**config.mk**
```make
export PLATFORM = asap7
export DESIGN_NAME = multicycle_ctrl_fsm
export DESIGN_NICKNAME = d
export VERILOG_FILES = /design/src/rtl/multicycle_ctrl_fsm.sv
export SDC_FILE = /design/constraint.sdc
export NUM_CORES = 1
export LEC_CHECK = 0
export BUFFER_PORTS_ARGS = -buffer_cell BUFx4_ASAP7_75t_R
export CORE_MARGIN = 1.2
export CORE_UTILIZATION = 35
export CORNER = BC
export DETAILED_ROUTE_END_ITERATION = 8
export PLACE_DENSITY_LB_ADDON = 0.1
export REMOVE_ABC_BUFFERS = 1
export SLEW_MARGIN = 5
export SYNTH_ARGS = -nofsm -noshare
export SYNTH_HDL_FRONTEND = slang
export SYNTH_SLANG_ARGS = --single-unit
```
**constraint.sdc**
```tcl
# times in ps, capacitances in fF
create_clock -name clk -period 325 [get_ports clk]
set_input_delay 65 -clock clk [delete_from_list [all_inputs] [get_ports clk]]
set_output_delay 65 -clock clk [all_outputs]
set_load 2 [all_outputs]
```
**src/rtl/multicycle_ctrl_fsm.sv**
```systemverilog
// Main control FSM for the multicycle RV32I core: fetch/decode/execute/memory/writeback sequencing.
// Optional macro CTRL_RETIRE_CNT_EN adds the retire_cnt output counting completed instructions.
module multicycle_ctrl_fsm #(
    parameter int XLEN = 32
) (
    input  logic            clk,
    input  logic            rst,
    input  logic [6:0]      op,
    input  logic [2:0]      funct3,
    input  logic            funct7b5,
    input  logic            zero,
    output logic            PCWrite,
    output logic            AdrSrc,
    output logic            MemWrite,
    output logic            IRWrite,
    output logic [1:0]      ResultSrc,
    output logic [1:0]      ALUSrcA,
    output logic [1:0]      ALUSrcB,
    output logic [2:0]      ALUControl,
    output logic            RegWrite,
    output logic [1:0]      ImmSrc
`ifdef CTRL_RETIRE_CNT_EN
    ,
    output logic [XLEN-1:0] retire_cnt
`endif
);

    localparam logic [3:0] S_FETCH    = 4'd0;
    localparam logic [3:0] S_DECODE   = 4'd1;
    localparam logic [3:0] S_MEMADR   = 4'd2;
    localparam logic [3:0] S_MEMREAD  = 4'd3;
    localparam logic [3:0] S_MEMWB    = 4'd4;
    localparam logic [3:0] S_MEMWRITE = 4'd5;
    localparam logic [3:0] S_EXECR    = 4'd6;
    localparam logic [3:0] S_EXECI    = 4'd7;
    localparam logic [3:0] S_ALUWB    = 4'd8;
    localparam logic [3:0] S_BEQ      = 4'd9;
    localparam logic [3:0] S_JAL      = 4'd10;

    localparam logic [6:0] OP_LW   = 7'b0000011;
    localparam logic [6:0] OP_SW   = 7'b0100011;
    localparam logic [6:0] OP_R    = 7'b0110011;
    localparam logic [6:0] OP_I    = 7'b0010011;
    localparam logic [6:0] OP_BEQ  = 7'b1100011;
    localparam logic [6:0] OP_JAL  = 7'b1101111;

    logic [3:0] state_q, state_d;
    logic [3:0] out_state;
    logic       pc_update, branch, reg_write, mem_write, ir_write, adr_src;
    logic [1:0] alu_op;

    always_comb begin
        state_d = S_FETCH;
        case (state_q)
            S_FETCH:  state_d = S_DECODE;
            S_DECODE: begin
                case (op)
                    OP_LW, OP_SW: state_d = S_MEMADR;
                    OP_R:         state_d = S_EXECR;
                    OP_I:         state_d = S_EXECI;
                    OP_BEQ:       state_d = S_BEQ;
                    OP_JAL:       state_d = S_JAL;
                    default:      state_d = S_FETCH;
                endcase
            end
            S_MEMADR:  state_d = (op == OP_LW) ? S_MEMREAD : S_MEMWRITE;
            S_MEMREAD: state_d = S_MEMWB;
            S_EXECR, S_EXECI, S_JAL: state_d = S_ALUWB;
            default:   state_d = S_FETCH;
        endcase
    end

    always_ff @(posedge clk) begin
        if (rst) begin
            state_q <= S_FETCH;
        end else begin
            state_q <= state_d;
        end
    end

    // While reset is held the outputs show FETCH, so the datapath muxes are already settled on release.
    assign out_state = rst ? S_FETCH : state_q;

    always_comb begin
        pc_update = 1'b0;
        branch    = 1'b0;
        reg_write = 1'b0;
        mem_write = 1'b0;
        ir_write  = 1'b0;
        adr_src   = 1'b0;
        alu_op    = 2'b00;
        ResultSrc = 2'b00;
        ALUSrcA   = 2'b00;
        ALUSrcB   = 2'b00;
        case (out_state)
            S_FETCH: begin
                ir_write  = 1'b1;
                pc_update = 1'b1;
                ALUSrcB   = 2'b10;
                ResultSrc = 2'b10;
            end
            S_DECODE: begin
                ALUSrcA = 2'b01;
                ALUSrcB = 2'b01;
            end
            S_MEMADR: begin
                ALUSrcA = 2'b10;
                ALUSrcB = 2'b01;
            end
            S_MEMREAD: adr_src = 1'b1;
            S_MEMWB: begin
                ResultSrc = 2'b01;
                reg_write = 1'b1;
            end
            S_MEMWRITE: begin
                adr_src   = 1'b1;
                mem_write = 1'b1;
            end
            S_EXECR: begin
                ALUSrcA = 2'b10;
                alu_op  = 2'b10;
            end
            S_EXECI: begin
                ALUSrcA = 2'b10;
                ALUSrcB = 2'b01;
                alu_op  = 2'b10;
            end
            S_ALUWB: reg_write = 1'b1;
            S_BEQ: begin
                ALUSrcA = 2'b10;
                alu_op  = 2'b01;
                branch  = 1'b1;
            end
            S_JAL: begin
                ALUSrcA   = 2'b01;
                ALUSrcB   = 2'b10;
                pc_update = 1'b1;
            end
            default: ;
        endcase
    end

    assign PCWrite  = ~rst & (pc_update | (branch & zero));
    assign IRWrite  = ~rst & ir_write;
    assign MemWrite = ~rst & mem_write;
    assign RegWrite = ~rst & reg_write;
    assign AdrSrc   = adr_src;

    always_comb begin
        ALUControl = 3'b000;
        case (alu_op)
            2'b01: ALUControl = 3'b001;
            2'b10: begin
                case (funct3)
                    3'b000:  ALUControl = (op[5] & funct7b5) ? 3'b001 : 3'b000;
                    3'b010:  ALUControl = 3'b101;
                    3'b110:  ALUControl = 3'b011;
                    3'b111:  ALUControl = 3'b010;
                    default: ALUControl = 3'b000;
                endcase
            end
            default: ALUControl = 3'b000;
        endcase
    end

    always_comb begin
        case (op)
            OP_SW:   ImmSrc = 2'b01;
            OP_BEQ:  ImmSrc = 2'b10;
            OP_JAL:  ImmSrc = 2'b11;
            default: ImmSrc = 2'b00;
        endcase
    end

`ifdef CTRL_RETIRE_CNT_EN
    logic [XLEN-1:0] retire_cnt_q;
    logic            retiring;

    // Only completion states count; the illegal-op DECODE->FETCH path is deliberately excluded.
    assign retiring = (state_q == S_MEMWB) || (state_q == S_MEMWRITE) ||
                      (state_q == S_ALUWB) || (state_q == S_BEQ);

    always_ff @(posedge clk) begin
        if (rst) begin
            retire_cnt_q <= '0;
        end else if (retiring) begin
            retire_cnt_q <= retire_cnt_q + 1'b1;
        end
    end

    assign retire_cnt = retire_cnt_q;
`else
    localparam logic [31:0] XLEN_BITS = XLEN;
    logic unused_xlen;
    assign unused_xlen = XLEN_BITS[0];
`endif

endmodule

```
==> results of run 1 <==
[worst max-delay path, stage by stage, from the launching register on]
cell	delay (ps)
DFFHQNx1	68
INVx1	27
AND2x2	24
OR3x1	21
AND3x1	12
BUFx4	19
[final cells by class]
class	count	area share
timing repair buffer	29	0.256
tap	32	0.0806
inverter	9	0.0340
clock buffer	3	0.0189
multi-input combinational	59	0.510
sequential	4	0.101
[logic make-up (layout without fill, tap and decap cells)]
kind of cell / count (synthesis) / count (layout) / synth area share
AOI/OAI and AO/OA: 17 / 17 / 0.225
DFF: 4 / 4 / 0.150
and+or+nand+nor: 38 / 38 / 0.450
xor gates and xnor gates: 4 / 4 / 0.0844
buffers and inverters: 13 / 41 / 0.0901
[layer usage]
layer	vias up	routed length, µm	share of wire
M7	-	0	0
M6	0	0	0
M5	0	10	0.053
M4	12	28	0.15
M3	50	78	0.41
M2	384	71	0.38
M1	328	-	-
[layout by cell type, fill, tap and decap left out]
| cell type | n |
|---|---|
| OR3x1 | 1 |
| AO21x1 | 6 |
| NAND2x1 | 1 |
| AND4x1 | 8 |
| AND5x1 | 1 |
| OAI21x1 | 1 |
| XOR2x2 | 2 |
| AND3x1 | 12 |
| AO32x1 | 2 |
| BUFx4 | 29 |
| AO33x2 | 1 |
| DFFHQNx1 | 4 |
| XNOR2x1 | 1 |
| OA211x2 | 1 |
| AND4x2 | 1 |
| XNOR2x2 | 1 |
| OR2x2 | 1 |
| AND2x2 | 9 |
| NOR2x1 | 4 |
| INVx1 | 9 |
| OA21x2 | 6 |
| BUFx2 | 3 |
[where the power goes]
| group | leakage (nW) | total [W] | internal, W | switching (W) |
|---|---|---|---|---|
| clock network | 0.130 | 0.0000196 | 0.0000121 | 0.00000750 |
| logic | 7.43 | 0.0000252 | 0.0000150 | 0.0000102 |
| registers | 0.652 | 0.0000209 | 0.0000193 | 0.00000160 |
| total | 8.21 | 0.0000658 | 0.0000464 | 0.0000193 |
[worst max-delay path by stage]
stage                     startpoint         end  slack (ps)
2_1_floorplan  state_q[1]$_SDFF_PP0_  ALUSrcB[0]         118
3_5_place_dp                   op[4]   ImmSrc[0]          89
6_report       state_q[1]$_SDFF_PP0_  ALUSrcB[0]          63
4_1_cts        state_q[1]$_SDFF_PP0_  ALUSrcB[0]          63
3_3_place_gp   state_q[1]$_SDFF_PP0_  ALUSrcB[0]          90
5_1_grt        state_q[1]$_SDFF_PP0_  ALUSrcB[0]          55
[stage by stage]
step           worst slack, ps   power, W   util  hold WS [ps]
3_5_place_dp              89.2  0.0000466  0.566          65.8
4_1_cts                   62.7  0.0000659  0.577          66.0
2_1_floorplan              118  0.0000343      -          59.5
6_report                  62.8  0.0000658  0.577          66.0
5_1_grt                   54.9  0.0000681  0.577          68.2
3_3_place_gp              90.2  0.0000464  0.566          64.9
==> flow_summary.ini, run 1 <==
[finish]
reg.largest.list = state_q: 4 flops
multi_input_area_um2 = 5.90
syn_to_final_growth_pct = 49.0
fin_area_um2 = 11.6
nets = 120
antenna_cells = 0
fin_cells = 136
largest_reg_flops = 4
seqCellArea_um2 = 1.17
drive_above_1_share = 0.519
fillCellCount = 136
max_flop_register = state_q

[flow_run]
drv_cap = 0

[timing]
fin_skew_ps = 1.04
slew_violations = 0
worst_pin_slew_ps = 78.3
clock.fmax_mhz = 3810
final.min_clock_period_ps = 262
finalSetupTns_ps = 0
grt_setup_unrepaired = false
finalCritPeriodShare = 0.807
relSlewSlack = 0.755
setup_violations = 0
hold_viol_final = 0

[routing]
routed-via-count = 774
ant_nets = 0
first_pass_iters = 2
drt_wl_total_um = 189
routedWlPerCell_um = 1.39
drt_iter0_markers = 23
remaining_drc_errors = 0
via_per_inst = 5.69

[clocking]
cts-root-buf = BUFx2
clkTransAtPathRegs_ps = 7
tritoncts = done
cts_made_buffers = 3
ctsResizeCount = 0
clockBufferDepth = 2
clkSinkCount = 4
post_cts.repair.setup_buffers = 0
cts_hold_buf = 0
htreeDepth = 1
clock_latency_ps = 25

[setup_path]
worstPathRequired_ps = 260
critPathMaxFanout = 13
worst_setup_path_end_kind = output pin
criticalPathCategory = reg2out
cp.arrival_ps = 197
r2r_setup_slack_ps = 163
reg2reg_from = state_q[1]$_SDFF_PP0_
worstSetupStartpointType = register
r2r_cells = 4
worst_r2r_endpoint = state_q[3]$_SDFF_PP0_

[yosys]
synth_ff_type = DFFHQNx1
async_flop_share = 0
yosysUniqueCellTypes = 22
yosysWarningCount = 1
synth_cells = 76
yosysSeqAreaShare = 0.150
synth.top_cell.area_share = 0.150
synth_area_leader_cell = DFFHQNx1
yosys-top-cells-count = AND3x1, AND2x2, INVx1
post-synth-top-count-cell = AND3x1
synth_area_um2 = 7.77
avgSynthCellArea_um2 = 0.102
ys_ff_latch = 4
synth_area_leaders = DFFHQNx1, AND3x1, AND4x1

[pwr]
vdd_drop_max_v = 0.00138
pwr_density_cell_mw_per_mm2 = 5680
leakagePower_nw = 8.21

[hold_path]
hold_class = reg2reg
holdPathStages = 1
holdPathEnd = state_q[0]$_SDFF_PP0_
min_from = state_q[0]$_SDFF_PP0_

[floorplan]
rows = 16
die_h_um = 7.11
io_pins = 30
start_util = 0.387
fp.dieW_um = 7.11
core_area_um2 = 20.1
die-area_um2 = 50.6

[global_route]
use_m3 = 0.0863
grt_use_m2 = 0.0895
gr-total-overflow = 0
top_usage_layer = M2
grt_usage = 0.0476
grt_pass1_wl_um = 312
grt_max_degree = 14
first_global_vias = 769
use_m4 = 0.0292

[placed_design]
post-place-cells = 133
gp_congestion = 0.481
io_buffer_count = 29
hpwlAfterDp_um = 159
place_area_um2 = 11.4

[run_status]
outcome = completed
No activity file was read; power rests on OpenSTA's default activity.
==> run 2, diff against run 1 <==
Clock period 325 ps to 260 ps, I/O delays scaled along.
==> run 2 against run 1 <==
  * Critical endpoint is now ALUSrcA[0]
  * Die area unchanged
  * Setup slack got worse by 25 ps
  * Count of clock-buffer cells in the layout did not move
  * Core utilization rose by 0.87 points
  * Design area up 1.5%
  * Sequential power grew 18%
  * Routed wire length rose by 2.1%
  * Flip-flop and latch count unchanged
  * Via count is 1.8% higher
  * Non-clock buffer count up 2
==> flow_summary.ini, run 2 (synthesis results as in run 1) <==
[run_status]
outcome = completed

[floorplan]
io_pins = 30
rows = 16
die_h_um = 7.11
fp.dieW_um = 7.11
die-area_um2 = 50.6
start_util = 0.387
core_area_um2 = 20.1

[setup_path]
cp.arrival_ps = 171
worst_setup_path_end_kind = output pin
worstPathRequired_ps = 208
reg2reg_from = state_q[2]$_SDFF_PP0_
criticalPathCategory = reg2out
worstSetupStartpointType = register
critPathMaxFanout = 9
startpoint = state_q[3]$_SDFF_PP0_

[placed_design]
hpwlAfterDp_um = 161
io_buffer_count = 29
pre_cts_slack_ps = 49.9
gp_congestion = 0.479
post-place-cells = 135

[timing]
worst_pin_slew_ps = 68.4
final.min_clock_period_ps = 223
setup_slack_ps = 37.3
finalCritPeriodShare = 0.857
hold_viol_final = 0
setup_violations = 0
relSlewSlack = 0.786
slew_violations = 0
clock.fmax_mhz = 4490
fin_skew_ps = 1.00
finalSetupTns_ps = 0
grt_setup_unrepaired = false

[clocking]
cts_hold_buf = 0
clkTransAtPathRegs_ps = 7
clockBufferDepth = 2
cts-root-buf = BUFx2
post_cts.repair.setup_buffers = 0
clkSinkCount = 4
ctsResizeCount = 0
cts_made_buffers = 3
clock_latency_ps = 25
htreeDepth = 1
tritoncts = done

[global_route]
gr-total-overflow = 0
grt_max_degree = 13
first_global_vias = 772
grt_usage = 0.0490
grt_pass1_wl_um = 319

[finish]
final_cell_mix = BUFx4, AND3x1, INVx1, AND2x2, AND4x1
largest_reg_flops = 4
final_common_cell = BUFx4
reg.largest.list = state_q: 4 flops
drive_above_1_share = 0.528
antenna_cells = 0
max_flop_register = state_q
syn_to_final_growth_pct = 51.2
nets = 122
fin_cells = 138

[routing]
drt_wl_total_um = 193
routedWlPerCell_um = 1.40
routed-via-count = 788
drt_iter0_markers = 24
first_pass_iters = 3
ant_nets = 0
remaining_drc_errors = 0
via_per_inst = 5.71

[hold_path]
hold_class = in2reg
min_from = op[4]

[flow_run]
drv_cap = 0

[pwr]
vdd_drop_max_v = 0.00205
leakagePower_nw = 8.45
pwr_density_cell_mw_per_mm2 = 7030
## run 2: path summary, 6_finish.rpt
path | end | slack (ps) | cells past startpoint
max | ALUSrcA[0] | 37 | 5
max reg2reg | state_q[1]$_SDFF_PP0_ | 108 | 4
min | state_q[2]$_SDFF_PP0_ | 58 | 3
min reg2reg | state_q[0]$_SDFF_PP0_ | 63 | 2
## run 2: area by class of cell
class | count | area (µm²)
Tap cell | 32 | 0.933
Sequential cell | 4 | 1.17
Clock buffer | 3 | 0.219
Fill cell | 133 | 8.31
Inverter | 9 | 0.394
Timing Repair Buffer | 31 | 3.13
Multi-Input combinational cell | 59 | 5.90
## run 2: power breakdown
| group | total [W] | internal (W) | switching [W] |
|---|---|---|---|
| Clock | 0.0000243 | 0.0000152 | 0.00000912 |
| Combinational | 0.0000337 | 0.0000193 | 0.0000144 |
| Sequential | 0.0000246 | 0.0000241 | 0.000000530 |
## run 2: stage by stage
stage / power, W / utilization / instance area (µm²) / hold slack, ps
global placement: 0.0000588 / 0.575 / 11.5 / 61.7
detailed placement: 0.0000589 / 0.575 / 11.5 / 61.8
floorplan: 0.0000429 / - / 7.46 / 59.5
global route: 0.0000859 / 0.586 / 11.8 / 58.3
finish: 0.0000826 / 0.586 / 11.8 / 58.3
CTS: 0.0000830 / 0.586 / 11.8 / 58.1
## run 2: critical path: stages (launching register included)
cell and delay [ps]:
DFFHQNx1 57, INVx1 21, AND3x1 18, AO21x1 15, AND2x2 14, BUFx4 18
## run 2: per-layer routing
layer  part of all wire  routed length [µm]  up-vias  GRT usage
M1                    -                   -      332          -
M2                 0.37                  71      392     0.0988
M3                 0.45                  86       52     0.0875
M4                 0.14                  27       12     0.0317
M5                0.036                   7        0     0.0231
M6                    0                   0        0          0
M7                    0                   0        -          0
